File: src/rtl/decode_stage_if.sv
// rtl/decode_stage_if.sv - fetch-side and EX-side handshake bundle for decode_stage
`timescale 1ns/1ps

interface decode_stage_if;
  // fetch side
  logic        in_valid;
  logic        in_ready;
  logic [31:0] instr;
  // EX side
  logic        out_valid;
  logic        out_ready;
  logic [4:0]  a_reg;
  logic [4:0]  b_reg;
  logic [11:0] ctrl_ex;
  logic        illegal;

  // environment view: drives instructions and EX back-pressure
  modport master (
    output in_valid, instr, out_ready,
    input  in_ready, out_valid, a_reg, b_reg, ctrl_ex, illegal
  );

  // decode stage view
  modport slave (
    input  in_valid, instr, out_ready,
    output in_ready, out_valid, a_reg, b_reg, ctrl_ex, illegal
  );
endinterface

File: src/rtl/decode_stage.sv
// rtl/decode_stage.sv - registered instruction decode with load-use scoreboard and bubble counter
`timescale 1ns/1ps

module decode_stage #(
  parameter int LOAD_LAT = 1,
  parameter int EN_MUL   = 1,
  parameter int CNT_W    = 16
) (
  input  logic             clk,
  input  logic             rst_n,
  input  logic             flush,
  decode_stage_if.slave    bus,
  output logic [CNT_W-1:0] stall_cnt
);

  // ctrl_ex = {c_sel, d_sel, op_sel[1:0], wr_rd, wb_sel, wb_en, wb_reg[4:0]}
  localparam logic [11:0] NOP_CTRL = 12'b1_1_11_1_0_0_00000;

  localparam logic [5:0] OP_R  = 6'd2;
  localparam logic [5:0] OP_LW = 6'd3;
  localparam logic [5:0] OP_SW = 6'd4;
  localparam logic [4:0] F1_R  = 5'd10;

  // instruction fields
  logic [5:0] op;
  logic [4:0] rs, rt, rd, f1;
  logic [5:0] f2;

  assign op = bus.instr[31:26];
  assign rs = bus.instr[25:21];
  assign rt = bus.instr[20:16];
  assign rd = bus.instr[15:11];
  assign f1 = bus.instr[10:6];
  assign f2 = bus.instr[5:0];

  // decode results
  logic [4:0]  dec_a, dec_b;
  logic [11:0] dec_ctrl;
  logic        dec_ill;
  logic        dec_lw;
  logic        use_rs, use_rt;
  logic        r_ok;
  logic        r_dsel;
  logic [1:0]  r_opsel;

  // held pipeline register
  logic        out_valid_q;
  logic [4:0]  a_q, b_q;
  logic [11:0] ctrl_q;
  logic        illegal_q;

  // load-use scoreboard: entry i holds an LW destination issued i+1 slots ago
  logic [LOAD_LAT-1:0] sb_v;
  logic [4:0]          sb_reg [LOAD_LAT];

  logic rs_hit, rt_hit;
  logic hazard;
  logic advance;
  logic load_valid;

  // combinational decode of the presented instruction
  always_comb begin
    dec_a    = 5'd0;
    dec_b    = 5'd0;
    dec_ctrl = NOP_CTRL;
    dec_ill  = 1'b0;
    dec_lw   = 1'b0;
    use_rs   = 1'b0;
    use_rt   = 1'b0;
    r_ok     = 1'b0;
    r_dsel   = 1'b1;
    r_opsel  = 2'd0;
    case (op)
      OP_R: begin
        // op 2 with any other f1 is a silent NOP
        if (f1 == F1_R) begin
          case (f2)
            6'd32: begin r_ok = 1'b1; r_dsel = 1'b1; r_opsel = 2'd0; end
            6'd34: begin r_ok = 1'b1; r_dsel = 1'b1; r_opsel = 2'd1; end
            6'd36: begin r_ok = 1'b1; r_dsel = 1'b1; r_opsel = 2'd2; end
            6'd37: begin r_ok = 1'b1; r_dsel = 1'b1; r_opsel = 2'd3; end
            6'd50: begin
              r_ok    = (EN_MUL != 0);
              r_dsel  = 1'b0;
              r_opsel = 2'd0;
            end
            default: r_ok = 1'b0;
          endcase
          if (r_ok) begin
            dec_a    = rs;
            dec_b    = rt;
            dec_ctrl = {1'b0, r_dsel, r_opsel, 1'b1, 1'b0, 1'b1, rd};
            use_rs   = 1'b1;
            use_rt   = 1'b1;
          end else begin
            dec_ill  = 1'b1;
          end
        end
      end
      OP_LW: begin
        dec_a    = rs;
        dec_b    = 5'd0;
        dec_ctrl = {1'b1, 1'b1, 2'd0, 1'b1, 1'b1, 1'b1, rt};
        dec_lw   = 1'b1;
        use_rs   = 1'b1;
      end
      OP_SW: begin
        dec_a    = rs;
        dec_b    = rt;
        dec_ctrl = {1'b1, 1'b1, 2'd0, 1'b0, 1'b1, 1'b0, 5'd0};
        use_rs   = 1'b1;
        use_rt   = 1'b1;
      end
      default: ;
    endcase
  end

  // compare used sources against every in-flight load destination
  always_comb begin
    rs_hit = 1'b0;
    rt_hit = 1'b0;
    for (int i = 0; i < LOAD_LAT; i++) begin
      if (sb_v[i] && (sb_reg[i] == rs)) rs_hit = 1'b1;
      if (sb_v[i] && (sb_reg[i] == rt)) rt_hit = 1'b1;
    end
  end

  // r0 is never a real dependency
  assign hazard = bus.in_valid &&
                  ((use_rs && (rs != 5'd0) && rs_hit) ||
                   (use_rt && (rt != 5'd0) && rt_hit));

  assign advance    = !out_valid_q || bus.out_ready;
  assign load_valid = bus.in_valid && !hazard;

  assign bus.in_ready  = advance && !hazard && !flush;
  assign bus.out_valid = out_valid_q;
  assign bus.a_reg     = a_q;
  assign bus.b_reg     = b_q;
  assign bus.ctrl_ex   = ctrl_q;
  assign bus.illegal   = illegal_q;

  // pipeline register: flush kills the slot, hold freezes it, advance loads decode or a bubble
  always_ff @(posedge clk or negedge rst_n) begin
    if (!rst_n) begin
      out_valid_q <= 1'b0;
      a_q         <= 5'd0;
      b_q         <= 5'd0;
      ctrl_q      <= NOP_CTRL;
      illegal_q   <= 1'b0;
    end else if (flush) begin
      out_valid_q <= 1'b0;
      a_q         <= 5'd0;
      b_q         <= 5'd0;
      ctrl_q      <= NOP_CTRL;
      illegal_q   <= 1'b0;
    end else if (advance) begin
      out_valid_q <= load_valid;
      a_q         <= load_valid ? dec_a    : 5'd0;
      b_q         <= load_valid ? dec_b    : 5'd0;
      ctrl_q      <= load_valid ? dec_ctrl : NOP_CTRL;
      illegal_q   <= load_valid && dec_ill;
    end else begin
      // illegal only flags the first cycle the slot is presented
      illegal_q   <= 1'b0;
    end
  end

  // scoreboard shifts once per issued slot (real or bubble), cleared by flush
  always_ff @(posedge clk or negedge rst_n) begin
    if (!rst_n) begin
      sb_v <= '0;
      for (int i = 0; i < LOAD_LAT; i++) sb_reg[i] <= 5'd0;
    end else if (flush) begin
      sb_v <= '0;
      for (int i = 0; i < LOAD_LAT; i++) sb_reg[i] <= 5'd0;
    end else if (advance) begin
      for (int i = 1; i < LOAD_LAT; i++) begin
        sb_v[i]   <= sb_v[i-1];
        sb_reg[i] <= sb_reg[i-1];
      end
      if (load_valid && dec_lw && (rt != 5'd0)) begin
        sb_v[0]   <= 1'b1;
        sb_reg[0] <= rt;
      end else begin
        sb_v[0]   <= 1'b0;
        sb_reg[0] <= 5'd0;
      end
    end
  end

  // saturating count of hazard bubbles
  always_ff @(posedge clk or negedge rst_n) begin
    if (!rst_n) begin
      stall_cnt <= '0;
    end else if (!flush && advance && hazard && (stall_cnt != {CNT_W{1'b1}})) begin
      stall_cnt <= stall_cnt + CNT_W'(1);
    end
  end

endmodule

File: src/flat_wrapper.sv
// flat-port wrapper written by rule: the top's interface ports become plain ports
module decode_stage_flat 
#(
  parameter int LOAD_LAT = 1,
  parameter int EN_MUL   = 1,
  parameter int CNT_W    = 16
)
  (clk, rst_n, flush, stall_cnt, bus_in_valid, bus_instr, bus_out_ready, bus_in_ready, bus_out_valid, bus_a_reg, bus_b_reg, bus_ctrl_ex, bus_illegal);
  decode_stage_if bus_i ();
  input  logic clk;
  input  logic rst_n;
  input  logic flush;
  output logic [CNT_W-1:0] stall_cnt;
  input wire logic [$bits(bus_i.in_valid)-1:0] bus_in_valid;
  input wire logic [$bits(bus_i.instr)-1:0] bus_instr;
  input wire logic [$bits(bus_i.out_ready)-1:0] bus_out_ready;
  output wire logic [$bits(bus_i.in_ready)-1:0] bus_in_ready;
  output wire logic [$bits(bus_i.out_valid)-1:0] bus_out_valid;
  output wire logic [$bits(bus_i.a_reg)-1:0] bus_a_reg;
  output wire logic [$bits(bus_i.b_reg)-1:0] bus_b_reg;
  output wire logic [$bits(bus_i.ctrl_ex)-1:0] bus_ctrl_ex;
  output wire logic [$bits(bus_i.illegal)-1:0] bus_illegal;
  assign bus_i.in_valid = bus_in_valid;
  assign bus_i.instr = bus_instr;
  assign bus_i.out_ready = bus_out_ready;
  assign bus_in_ready = bus_i.in_ready;
  assign bus_out_valid = bus_i.out_valid;
  assign bus_a_reg = bus_i.a_reg;
  assign bus_b_reg = bus_i.b_reg;
  assign bus_ctrl_ex = bus_i.ctrl_ex;
  assign bus_illegal = bus_i.illegal;
  decode_stage #(.LOAD_LAT(LOAD_LAT), .EN_MUL(EN_MUL), .CNT_W(CNT_W)) u_core (.clk(clk), .rst_n(rst_n), .flush(flush), .bus(bus_i), .stall_cnt(stall_cnt));
endmodule
File: config.mk
export PLATFORM = ihp-sg13g2
export DESIGN_NAME = decode_stage_flat
export DESIGN_NICKNAME = d
export VERILOG_FILES = /design/src/rtl/decode_stage_if.sv /design/src/rtl/decode_stage.sv /design/src/flat_wrapper.sv
export SDC_FILE = /design/constraint.sdc
export NUM_CORES = 1
export LEC_CHECK = 0
export BUFFER_PORTS_ARGS = -buffer_cell sg13g2_buf_4
export CAP_MARGIN = 30
export CORE_MARGIN = 25
export CORE_UTILIZATION = 50
export CTS_CLUSTER_SIZE = 8
export DETAILED_ROUTE_END_ITERATION = 16
export PLACE_DENSITY = 0.77
export SLEW_MARGIN = 20
export SYNTH_ARGS = -nofsm -noshare
export SYNTH_HDL_FRONTEND = slang
export SYNTH_SLANG_ARGS = --single-unit
File: constraint.sdc
create_clock -name clk -period 6.3 [get_ports clk]
set_clock_uncertainty 0.2 [all_clocks]
set_input_delay 1.26 -clock clk [delete_from_list [all_inputs] [get_ports clk]]
set_output_delay 1.26 -clock clk [all_outputs]
set_load 0.02 [all_outputs]
==> impl_metrics.py, run 1 <==
metrics = {
    "synthesis": {
        "synthCells": 324,
        "sequential_share_of_the_synthesized_area_pct": 46.2,
        "yosysMostFrequentCell": "nand2_1",
        "synthDistinctLibCells": 28,
        "postSynthAreaPerCell_um2": 15.1,
        "synth_top_area_cell": "dfrbpq_1",
        "synth_top_cells_by_area": "dfrbpq_1, nand2_1, o21ai_1",
        "syn-cell-area_um2": 4880,
        "netlist.area_leader.share_pct": 46.2,
        "yosysWarningCount": 1,
        "synth_fp_nets": 361,
        "synth-seq-cells": 46,
        "synth_flop_cell": "dfrbpq_1",
        "synth_common_cells": "nand2_1, dfrbpq_1, o21ai_1, nand3_1, inv_1",
    },
    "floorplan": {
        "initial_standard_cell_utilization_of_the_core_pct": 52.8,
        "core.rowCount": 25,
        "n_tap_cell": 0,
        "fp.dieH_um": 149,
        "fp.dieArea_um2": 22100,
        "dieWidth_um": 149,
        "design.core.area_um2": 9250,
        "boundaryPins": 78,
    },
    "grt": {
        "grt_usage_pct": 6.99,
        "wire_length_of_the_first_global_routing_pass_um": 17200,
        "grt_start_max_net_pins": 9,
        "first_global_vias": 2606,
        "gr_ovfl_total": 0,
        "antenna_found_initial": 0,
    },
    "cts": {
        "max-clock-path-buffers": 2,
        "numCtsBuffers": 9,
        "clock_sink_count": 46,
        "clock_tree_from_tritoncts": "built",
        "cts_htree_levels": 3,
        "ctsRootBufferMaster": "buf_4",
        "cts.repair_timing.setup_buffer_count": 0,
        "worst_skew_pair.late_latency_ps": 230,
        "hold_buffers": 0,
        "cts.reportedPaths.clkPinSlew_ps": 40,
        "postCtsResizedCells": 0,
    },
    "timing": {
        "pins_over_their_fanout_limit": 0,
        "layout_worst_path_cycle_share_pct": 62.2,
        "setup-violations-final": 0,
        "timing.final.max_slew_violations": 0,
        "rsz0062_at_grt": "no",
        "max_freq_mhz": 255,
        "worst-slew-pin-transition_ps": 492,
        "timing.setup.tns_ps": 0,
        "slew_headroom_pct": 80.4,
        "post-route-min-period_ps": 3920,
        "timing_hold_violations_final": 0,
    },
    "critical_path": {
        "crit_end": "bus_in_ready",
        "critical_path_peak_fanout": 8,
        "crit_path_top_delay_cell": "a21o_1",
        "register_to_register_setup_slack_ps": 4550,
        "cp-startpoint": "bus_instr[2]",
        "cp-start-kind": "input pin",
        "arrival_time_worst_endpoint_ps": 2460,
        "reg2reg_depth": 6,
        "criticalPathCategory": "in2out",
        "worst_path_largest_cell_delay_ps": 260,
        "regToRegEndpoint": "u_core.stall_cnt[7]",
        "endpoint_kind": "primary output",
        "worst_path_most_repeated_cell": "buf_4",
        "timing.rr.start": "u_core.stall_cnt[1]",
        "crit_path_cell_trace": "buf_4 > or2_1 > a221oi_1 > a21o_1 > nand3_1 > nand2_2 > a21oi_1 > buf_4",
        "required_worst_endpoint_ps": 4840,
    },
    "placement": {
        "buffer_ports.inserted": 77,
        "estimated_wirelength_of_the_detail_placed_design_um": 9280,
        "finalWeightedCongestion": 0.551,
    },
    "finish": {
        "finish.utilization_pct": 66.9,
        "drive_gt1_share_pct": 20.9,
        "largest_register_ff_count": 16,
        "syn2layout_area_growth_pct": 26.8,
        "insertedDiodeCount": 0,
        "finalNetCount": 458,
        "largest_reg_by_ff_count": "u_core.stall_cnt",
    },
    "drt": {
        "routed_wl_um": 11200,
        "drt_pass1_iterations": 4,
        "final_antenna_net_count": 0,
        "drt-vias-per-instance": 6.19,
        "wire_per_inst_um": 26.5,
        "remaining_drc_errors": 0,
        "via_count": 2604,
        "drtIter0Drc": 190,
    },
    "pwr": {
        "design_power_total_mw": 0.543,
        "power_density_nw_per_um2": 87.8,
        "power.leakage_nw": 225,
        "ir_drop_mv": 0.741,
    },
    "hold_path": {
        "timing.hold.worst.class": "reg2reg",
    },
    "run": {
        "timing.max_cap.violations": 0,
    },
    "outcome": {
        "run_status": "completed",
    },
}
==> how the worst min path moves through the flow <==
stage / cells past startpoint / endpoint / slack, ps / from
after global placement: 2 / u_core.bus.ctrl_ex[11] / 70 / u_core.bus.ctrl_ex[11]
after detailed placement: 2 / u_core.bus.a_reg[1] / 80 / u_core.bus.a_reg[1]
after global routing: 2 / u_core.bus.a_reg[4] / 100 / u_core.bus.a_reg[4]
after CTS: 2 / u_core.bus.a_reg[1] / 90 / u_core.bus.a_reg[1]
after floorplan: 2 / u_core.bus.ctrl_ex[11] / 60 / u_core.bus.ctrl_ex[11]
final: 2 / u_core.bus.a_reg[1] / 90 / u_core.bus.a_reg[1]
==> kinds of logic after synthesis <==
group | after synthesis | synth area share, %
flops | 46 | 46.2
compound gates | 61 | 12.6
mux | 2 | 0.743
xor+xnor | 22 | 6.54
simple gates | 164 | 29.8
buf+inv | 29 | 4.09
==> cell usage in the layout (no fill, tap or decap), types with 2 or more instances in the layout <==
cell type,count
a21o_1,14
a21oi_1,7
a221oi_1,2
and2_1,9
buf_1,23
buf_4,86
dfrbpq_1,46
inv_1,17
mux2_1,2
nand2_1,57
nand2b_1,10
nand3_1,34
nand3b_1,4
nand4_1,7
nor2_1,4
nor2b_1,4
nor3_1,12
nor4_1,13
o21ai_1,37
or2_1,5
xnor2_1,9
xor2_1,13
==> cell type report <==
type	instances	area, um^2
fill	477	3060
sequential	46	2250
timing repair buffer	100	1280
clock inverter	2	10.9
multi-input combinational	249	2430
inverter	15	81.6
clock buffer	9	131
==> layer usage <==
| layer | GRT usage (%) | share of wire [%] | routed length, um | vias up |
|---|---|---|---|---|
| Metal2 | 17.6 | 51 | 5680 | 1180 |
| Metal1 | - | - | - | 1359 |
| Metal4 | 0 | 3.3 | 366 | 2 |
| Metal3 | 11.1 | 46 | 5080 | 63 |
| Metal5 | 0 | 0.29 | 32 | - |
==> through the flow <==
| stage | cells | setup slack (ps) | instance area (um^2) | hold WS [ps] |
|---|---|---|---|---|
| after CTS | 421 | 2400 | 6190 | 90.1 |
| after detailed placement | 410 | 2410 | 6050 | 78.3 |
| after floorplan | 324 | 2380 | 4880 | 62.2 |
| after global placement | 410 | 2430 | 6050 | 74.6 |
| final | 421 | 2380 | 6190 | 89.0 |
| after global routing | 421 | 2310 | 6190 | 103 |
==> worst max-delay path, delay by kind of cell <==
| family | cells | cell delay, ps |
|---|---|---|
| compound gates | 3 | 610 |
| buf+inv | 2 | 170 |
| simple gates | 3 | 420 |
==> where the power goes <==
group          switching (mW)  total, mW  internal, mW
Combinational          0.0187     0.0365        0.0177
Sequential           0.000354      0.391         0.391
Clock                  0.0620      0.116        0.0535
Total                  0.0811      0.543         0.462
No activity file was read; power rests on OpenSTA's default activity.
==> inputs of run 2 (changes only) <==
--- a/config.mk
+++ b/config.mk
@@ -5,6 +5,7 @@
 export SDC_FILE = /design/constraint.sdc
 export NUM_CORES = 1
 export LEC_CHECK = 0
+export ABC_AREA = 1
 export BUFFER_PORTS_ARGS = -buffer_cell sg13g2_buf_4
 export CAP_MARGIN = 30
 export CORE_MARGIN = 25
==> constraint.sdc (replaced) <==
create_clock -name clk -period 3.9 [get_ports clk]
set_clock_uncertainty 0.2 [all_clocks]
set_input_delay 0.78 -clock clk [delete_from_list [all_inputs] [get_ports clk]]
set_output_delay 0.78 -clock clk [all_outputs]
set_load 0.02 [all_outputs]
==> run 2 against run 1 <==
Against the previous run: clock power grew 64%; core utilization increased by 1.3 points; sequential share of layout area up 1.9 points; global-route usage down 0.33 points; synthesized cell count is 1.2% lower; cell count shrank 0.71%; routed wire length fell by 9.5%; power rose by 62%; die area shrank 4.3%; largest cell class is now flip-flops and latches.
==> impl_metrics.py, run 2 <==
metrics = {
    "finish": {
        "fillerInstances": 475,
        "drive_gt1_share_pct": 23.7,
        "insertedDiodeCount": 0,
        "largest_register_ff_count": 16,
        "finalNetCount": 455,
        "syn2layout_area_growth_pct": 28.8,
        "largest_reg_by_ff_count": "u_core.stall_cnt",
        "mostFrequentLayoutCells": "buf_4, nand2_1, dfrbpq_1, inv_1, nor2_1",
        "mostFrequentLayoutCell": "buf_4",
        "finish.utilization_pct": 68.2,
    },
    "synthesis": {
        "synth_common_cells": "nand2_1, dfrbpq_1, inv_1, nor2_1, o21ai_1",
        "yosys-mux-area-fraction_pct": 0,
        "postSynthAreaPerCell_um2": 14.3,
        "yosysMostFrequentCell": "nand2_1",
        "synthDistinctLibCells": 23,
        "synth_top_area_cell": "dfrbpq_1",
        "sequential_share_of_the_synthesized_area_pct": 49.3,
        "post_synth_and_or_nand_nor_area_fraction_pct": 32.5,
        "largest_family_of_logic_cells_by_synthesized_area": "simple AND/OR/NAND/NOR gates",
        "synth-seq-cells": 46,
        "synth_top_cells_by_area": "dfrbpq_1, nand2_1, o21ai_1",
        "synthCells": 320,
        "synth-compound-area-share_pct": 7.03,
        "syn-cell-area_um2": 4570,
        "synth_fp_nets": 357,
        "synth_xor_xnor_area_share_pct": 4.77,
        "yosysWarningCount": 1,
        "synth_flop_cell": "dfrbpq_1",
        "netlist.area_leader.share_pct": 49.3,
    },
    "cts": {
        "hold_buffers": 0,
        "clock_tree_from_tritoncts": "built",
        "worst_skew_pair.late_latency_ps": 230,
        "cts_htree_levels": 3,
        "postCtsResizedCells": 0,
        "ctsRootBufferMaster": "buf_4",
        "clock_sink_count": 46,
        "numCtsBuffers": 9,
        "cts.repair_timing.setup_buffer_count": 0,
        "cts.reportedPaths.clkPinSlew_ps": 40,
        "max-clock-path-buffers": 2,
    },
    "placement": {
        "estimated_wirelength_of_the_detail_placed_design_um": 8510,
        "finalWeightedCongestion": 0.519,
        "buffer_ports.inserted": 77,
    },
    "grt": {
        "antenna_found_initial": 0,
        "first_global_vias": 2418,
        "grt_start_max_net_pins": 9,
        "gr_ovfl_total": 0,
        "wire_length_of_the_first_global_routing_pass_um": 16100,
        "grt_usage_pct": 6.66,
    },
    "pwr": {
        "power.combinational.fraction_pct": 6.4,
        "ir_drop_mv": 1.00,
        "power_density_nw_per_um2": 150,
        "netSwitchingFraction_pct": 15.2,
        "p_int_mw": 0.747,
        "power.share.clock_pct": 21.6,
        "power.leakage_nw": 200,
        "seqPwrFrac_pct": 72.0,
        "netSwitchingPower_mw": 0.134,
    },
    "critical_path": {
        "crit_path_cell_trace": "buf_4 > nor2_1 > nand2_1 > nor3_2 > nand2_1 > nand2_2 > nand2_1 > nand2_1 > nand3_1 > and2_1 > buf_4",
        "crit_path_top_delay_cell": "nor3_2",
        "criticalPathCategory": "in2out",
        "cp.buffers_inverters": 2,
        "endpoint_kind": "primary output",
        "required_worst_endpoint_ps": 2920,
        "cp-start-kind": "input pin",
        "worst_path_largest_cell_delay_ps": 140,
        "arrival_time_worst_endpoint_ps": 1850,
        "worst_path_most_repeated_cell": "nand2_1",
        "critical_path.top_delay_family": "simple AND/OR/NAND/NOR gates",
        "critical_path_peak_fanout": 6,
    },
    "timing": {
        "setup-violations-final": 0,
        "slew_headroom_pct": 88.7,
        "pins_over_their_fanout_limit": 0,
        "post-route-min-period_ps": 2830,
        "timing_hold_violations_final": 0,
        "worst-slew-pin-transition_ps": 283,
        "timing.final.max_slew_violations": 0,
        "rsz0062_at_grt": "no",
        "timing.setup.tns_ps": 0,
        "layout_worst_path_cycle_share_pct": 72.6,
        "max_freq_mhz": 353,
    },
    "floorplan": {
        "n_tap_cell": 0,
        "core.rowCount": 24,
        "boundaryPins": 78,
        "dieWidth_um": 146,
        "design.core.area_um2": 8620,
        "fp.dieArea_um2": 21200,
        "fp.dieH_um": 146,
        "initial_standard_cell_utilization_of_the_core_pct": 53.0,
    },
    "drt": {
        "final_antenna_net_count": 0,
        "drt-metal2-wl_um": 5680,
        "via_count": 2319,
        "routed_wl_um": 10100,
        "drtIter0Drc": 102,
        "metal3WireLength_um": 4330,
        "route.metal4.wl_um": 85,
        "drt_pass1_iterations": 4,
        "wire_per_inst_um": 24.2,
        "drt-vias-per-instance": 5.55,
        "remaining_drc_errors": 0,
    },
    "run": {
        "timing.max_cap.violations": 0,
    },
    "outcome": {
        "run_status": "completed",
    },
    "hold_path": {
        "timing.hold.worst.class": "reg2reg",
    },
}
[run 2: final cells by class]
| class | instances | area, um^2 | area share [%] |
|---|---|---|---|
| Inverter | 40 | 223 | 3.79 |
| Clock inverter | 2 | 10.9 | 0.185 |
| Sequential cell | 46 | 2250 | 38.3 |
| Multi-Input combinational cell | 227 | 2020 | 34.4 |
| Clock buffer | 9 | 131 | 2.22 |
| Timing Repair Buffer | 94 | 1240 | 21.1 |
[run 2: power by group through the flow]
stage,registers (mW),clock network [mW],logic (mW)
detailed placement,0.643,0,0.0561
finish,0.635,0.190,0.0561
CTS,0.635,0.194,0.0563
global placement,0.643,0,0.0550
floorplan,0.644,0,0.0173
global route,0.634,0.210,0.0616
[run 2: tightest hold or removal path, delay by kind of cell, from the launching register on]
kind             cells  cell delay [ps]
flip-flops           1              190
AND/OR/NAND/NOR      1               40
AO/OA/AOI/OAI        1               40
[run 2: final timing paths]
path	start	endpoint	slack, ps	depth (start not counted)
min in group asynchronous	rst_n	u_core.bus.ctrl_ex[11]	550	1
hold reg to reg	u_core.bus.a_reg[1]	u_core.bus.a_reg[1]	100	2
hold / removal	u_core.bus.a_reg[1]	u_core.bus.a_reg[1]	100	2
max in group asynchronous	rst_n	u_core.bus.b_reg[1]	2220	4
setup / recovery	bus_instr[29]	bus_in_ready	1070	11
setup reg to reg	u_core.stall_cnt[0]	u_core.stall_cnt[4]	1880	11
[run 2: through the flow]
| stage | hold slack [ps] | cell area, um^2 | setup slack, ps | instances | power (mW) |
|---|---|---|---|---|---|
| floorplan | 67.9 | 4570 | 1310 | 320 | 0.662 |
| global placement | 81.9 | 5740 | 1130 | 407 | 0.698 |
| detailed placement | 81.9 | 5740 | 1090 | 407 | 0.699 |
| CTS | 95.7 | 5880 | 1080 | 418 | 0.885 |
| global route | 107 | 5880 | 925 | 418 | 0.906 |
| finish | 95.2 | 5880 | 1070 | 418 | 0.881 |
[run 2: cells by family after synthesis]
kind of cell    Yosys count
buf+inv                  47
simple gates            177
compound gates           35
xor+xnor                 15
flops                    46
[run 2: layer usage]
metal | track usage [%] | vias up | share of wire (%)
Metal5 | 0 | - | 0
Metal2 | 17.6 | 1041 | 56
Metal4 | 0 | 0 | 0.84
Metal3 | 9.96 | 29 | 43
Metal1 | - | 1249 | -
==> inputs of run 3 (changes only) <==
--- a/config.mk
+++ b/config.mk
@@ -9,10 +9,10 @@
 export BUFFER_PORTS_ARGS = -buffer_cell sg13g2_buf_4
 export CAP_MARGIN = 30
 export CORE_MARGIN = 25
-export CORE_UTILIZATION = 50
+export CORE_UTILIZATION = 48
 export CTS_CLUSTER_SIZE = 8
 export DETAILED_ROUTE_END_ITERATION = 16
-export PLACE_DENSITY = 0.77
+export PLACE_DENSITY = 0.78
 export SLEW_MARGIN = 20
 export SYNTH_ARGS = -nofsm -noshare
 export SYNTH_HDL_FRONTEND = slang
==> constraint.sdc (replaced) <==
create_clock -name clk -period 2.6 [get_ports clk]
set_clock_uncertainty 0.2 [all_clocks]
set_input_delay 0.52 -clock clk [delete_from_list [all_inputs] [get_ports clk]]
set_output_delay 0.52 -clock clk [all_outputs]
set_load 0.02 [all_outputs]
==> run 3 against run 2 <==
Against the previous run: register-to-register slack lost 1200 ps; hold slack is essentially flat; non-clock buffer count grew 3; sequential share of layout area shrank 0.16 points; worst setup slack lost 770 ps.
==> impl_metrics.py, run 3 (synthesized netlist as in run 2, its figures left out) <==
metrics = {
    "outcome": {
        "run_status": "completed",
    },
    "pwr": {
        "power_density_nw_per_um2": 223,
        "power.combinational.fraction_pct": 6.4,
        "netSwitchingFraction_pct": 14.6,
        "ir_drop_mv": 3.54,
        "p_int_mw": 1.12,
        "power.share.clock_pct": 21.2,
        "power.leakage_nw": 237,
        "seqPwrFrac_pct": 72.5,
        "netSwitchingPower_mw": 0.192,
    },
    "cts": {
        "worst_skew_pair.late_latency_ps": 220,
        "cts_htree_levels": 3,
        "hold_buffers": 0,
        "cts.reportedPaths.clkPinSlew_ps": 40,
        "cts.repair_timing.setup_buffer_count": 0,
        "clock_sink_count": 46,
        "numCtsBuffers": 9,
        "clock_tree_from_tritoncts": "built",
        "max-clock-path-buffers": 2,
        "postCtsResizedCells": 0,
        "ctsRootBufferMaster": "buf_4",
    },
    "timing": {
        "pins_over_their_fanout_limit": 0,
        "timing_hold_violations_final": 0,
        "slew_headroom_pct": 90.3,
        "timing.final.max_slew_violations": 0,
        "post-route-min-period_ps": 2300,
        "layout_worst_path_cycle_share_pct": 88.4,
        "max_freq_mhz": 435,
        "timing.setup.tns_ps": 0,
        "worst-slew-pin-transition_ps": 244,
        "setup-violations-final": 0,
        "rsz0062_at_grt": "no",
    },
    "floorplan": {
        "design.core.area_um2": 9160,
        "fp.dieArea_um2": 21800,
        "dieWidth_um": 148,
        "n_tap_cell": 0,
        "core.rowCount": 25,
        "boundaryPins": 78,
        "fp.dieH_um": 148,
        "initial_standard_cell_utilization_of_the_core_pct": 49.8,
    },
    "drt": {
        "final_antenna_net_count": 0,
        "remaining_drc_errors": 0,
        "drtIter0Drc": 181,
        "drt_pass1_iterations": 4,
        "drt-vias-per-instance": 5.39,
        "routed_wl_um": 9690,
        "via_count": 2271,
        "wire_per_inst_um": 23.0,
    },
    "grt": {
        "antenna_found_initial": 0,
        "first_global_vias": 2378,
        "grt_usage_pct": 6.26,
        "grt_start_max_net_pins": 9,
        "gr_ovfl_total": 0,
        "wire_length_of_the_first_global_routing_pass_um": 15300,
    },
    "finish": {
        "finalNetCount": 458,
        "mostFrequentLayoutCell": "buf_4",
        "drive_gt1_share_pct": 24.0,
        "stdcell_count": 421,
        "syn2layout_area_growth_pct": 29.4,
        "largest_reg_by_ff_count": "u_core.stall_cnt",
        "largest_register_ff_count": 16,
        "insertedDiodeCount": 0,
        "mostFrequentLayoutCells": "buf_4, nand2_1, dfrbpq_1, inv_1, nor2_1",
    },
    "hold_path": {
        "timing.hold.worst.class": "reg2reg",
        "worst_hold_path.num_cells": 1,
        "worstHoldEndpoint": "u_core.stall_cnt[2]",
        "min_from": "u_core.stall_cnt[2]",
    },
    "critical_path": {
        "reg2reg_depth": 10,
        "cp-start-kind": "input pin",
        "critical_path_peak_fanout": 6,
        "endpoint_kind": "primary output",
        "criticalPathCategory": "in2out",
        "regToRegEndpoint": "u_core.stall_cnt[7]",
        "register_to_register_setup_slack_ps": 700,
        "timing.rr.start": "u_core.stall_cnt[0]",
        "arrival_time_worst_endpoint_ps": 1580,
        "required_worst_endpoint_ps": 1880,
    },
    "placement": {
        "placedCellCount": 410,
        "buffer_ports.inserted": 77,
        "finalWeightedCongestion": 0.549,
        "estimated_wirelength_of_the_detail_placed_design_um": 8280,
    },
    "run": {
        "timing.max_cap.violations": 0,
    },
}
run 3: cell types whose count changed in the layout (fill, tap and decap cells not counted), sizes merged:
cell / previous run / this run
buf: 103 / 106
run 3: power groups by stage:
stage                     logic [mW]  registers (mW)  clock network, mW
final                         0.0838           0.953              0.278
after global routing          0.0925           0.951              0.310
after CTS                     0.0844           0.952              0.286
after detailed placement      0.0840           0.965                  0
after global placement        0.0827           0.965                  0
after floorplan               0.0260           0.966                  0
run 3: through the flow:
stage	power [mW]	instance area [um^2]	utilization, %	setup slack [ps]	hold slack, ps
2_1_floorplan	0.992	4570	-	529	67.9
3_3_place_gp	1.05	5770	62.9	317	81.5
3_5_place_dp	1.05	5770	62.9	304	85.3
4_1_cts	1.32	5910	64.5	303	99.5
5_1_grt	1.35	5910	64.5	146	116
6_report	1.31	5910	64.5	301	95.0
run 3: metal layers:
layer,global-route usage [%],vias to the layer above,share of wire [%],wire [um]
Metal2,15.8,969,53,5180
Metal4,0,3,1.8,172
Metal3,9.87,44,45,4330
Metal5,0,-,0.12,12
Metal1,-,1255,-,-
run 3: area by class of cell:
| type | instances | area (um^2) |
|---|---|---|
| repair buffers | 97 | 1270 |
| clock buffers | 9 | 131 |
| multi-input cells | 227 | 2020 |
| clock inverters | 2 | 10.9 |
| inverters | 40 | 223 |
| flip-flops and latches | 46 | 2250 |
| fillers | 489 | 3260 |
run 3: critical path, stage by stage:
cell     delay [ps]
buf_4            60
nor2_1          110
nand2_1         110
nor3_2          140
nand2_1         110
nand2_2          80
nand2_1          60
nand2_1          60
nand3_1         130
and2_1          110
buf_4            80
run 3: worst max path at each step:
stage | start | cells past startpoint | end | slack [ps]
3_5_place_dp | bus_instr[27] | 11 | bus_in_ready | 300
3_3_place_gp | bus_instr[27] | 11 | bus_in_ready | 320
2_1_floorplan | bus_instr[29] | 10 | bus_in_ready | 530
4_1_cts | bus_instr[27] | 11 | bus_in_ready | 300
6_report | bus_instr[29] | 11 | bus_in_ready | 300
5_1_grt | bus_instr[2] | 12 | bus_in_ready | 150
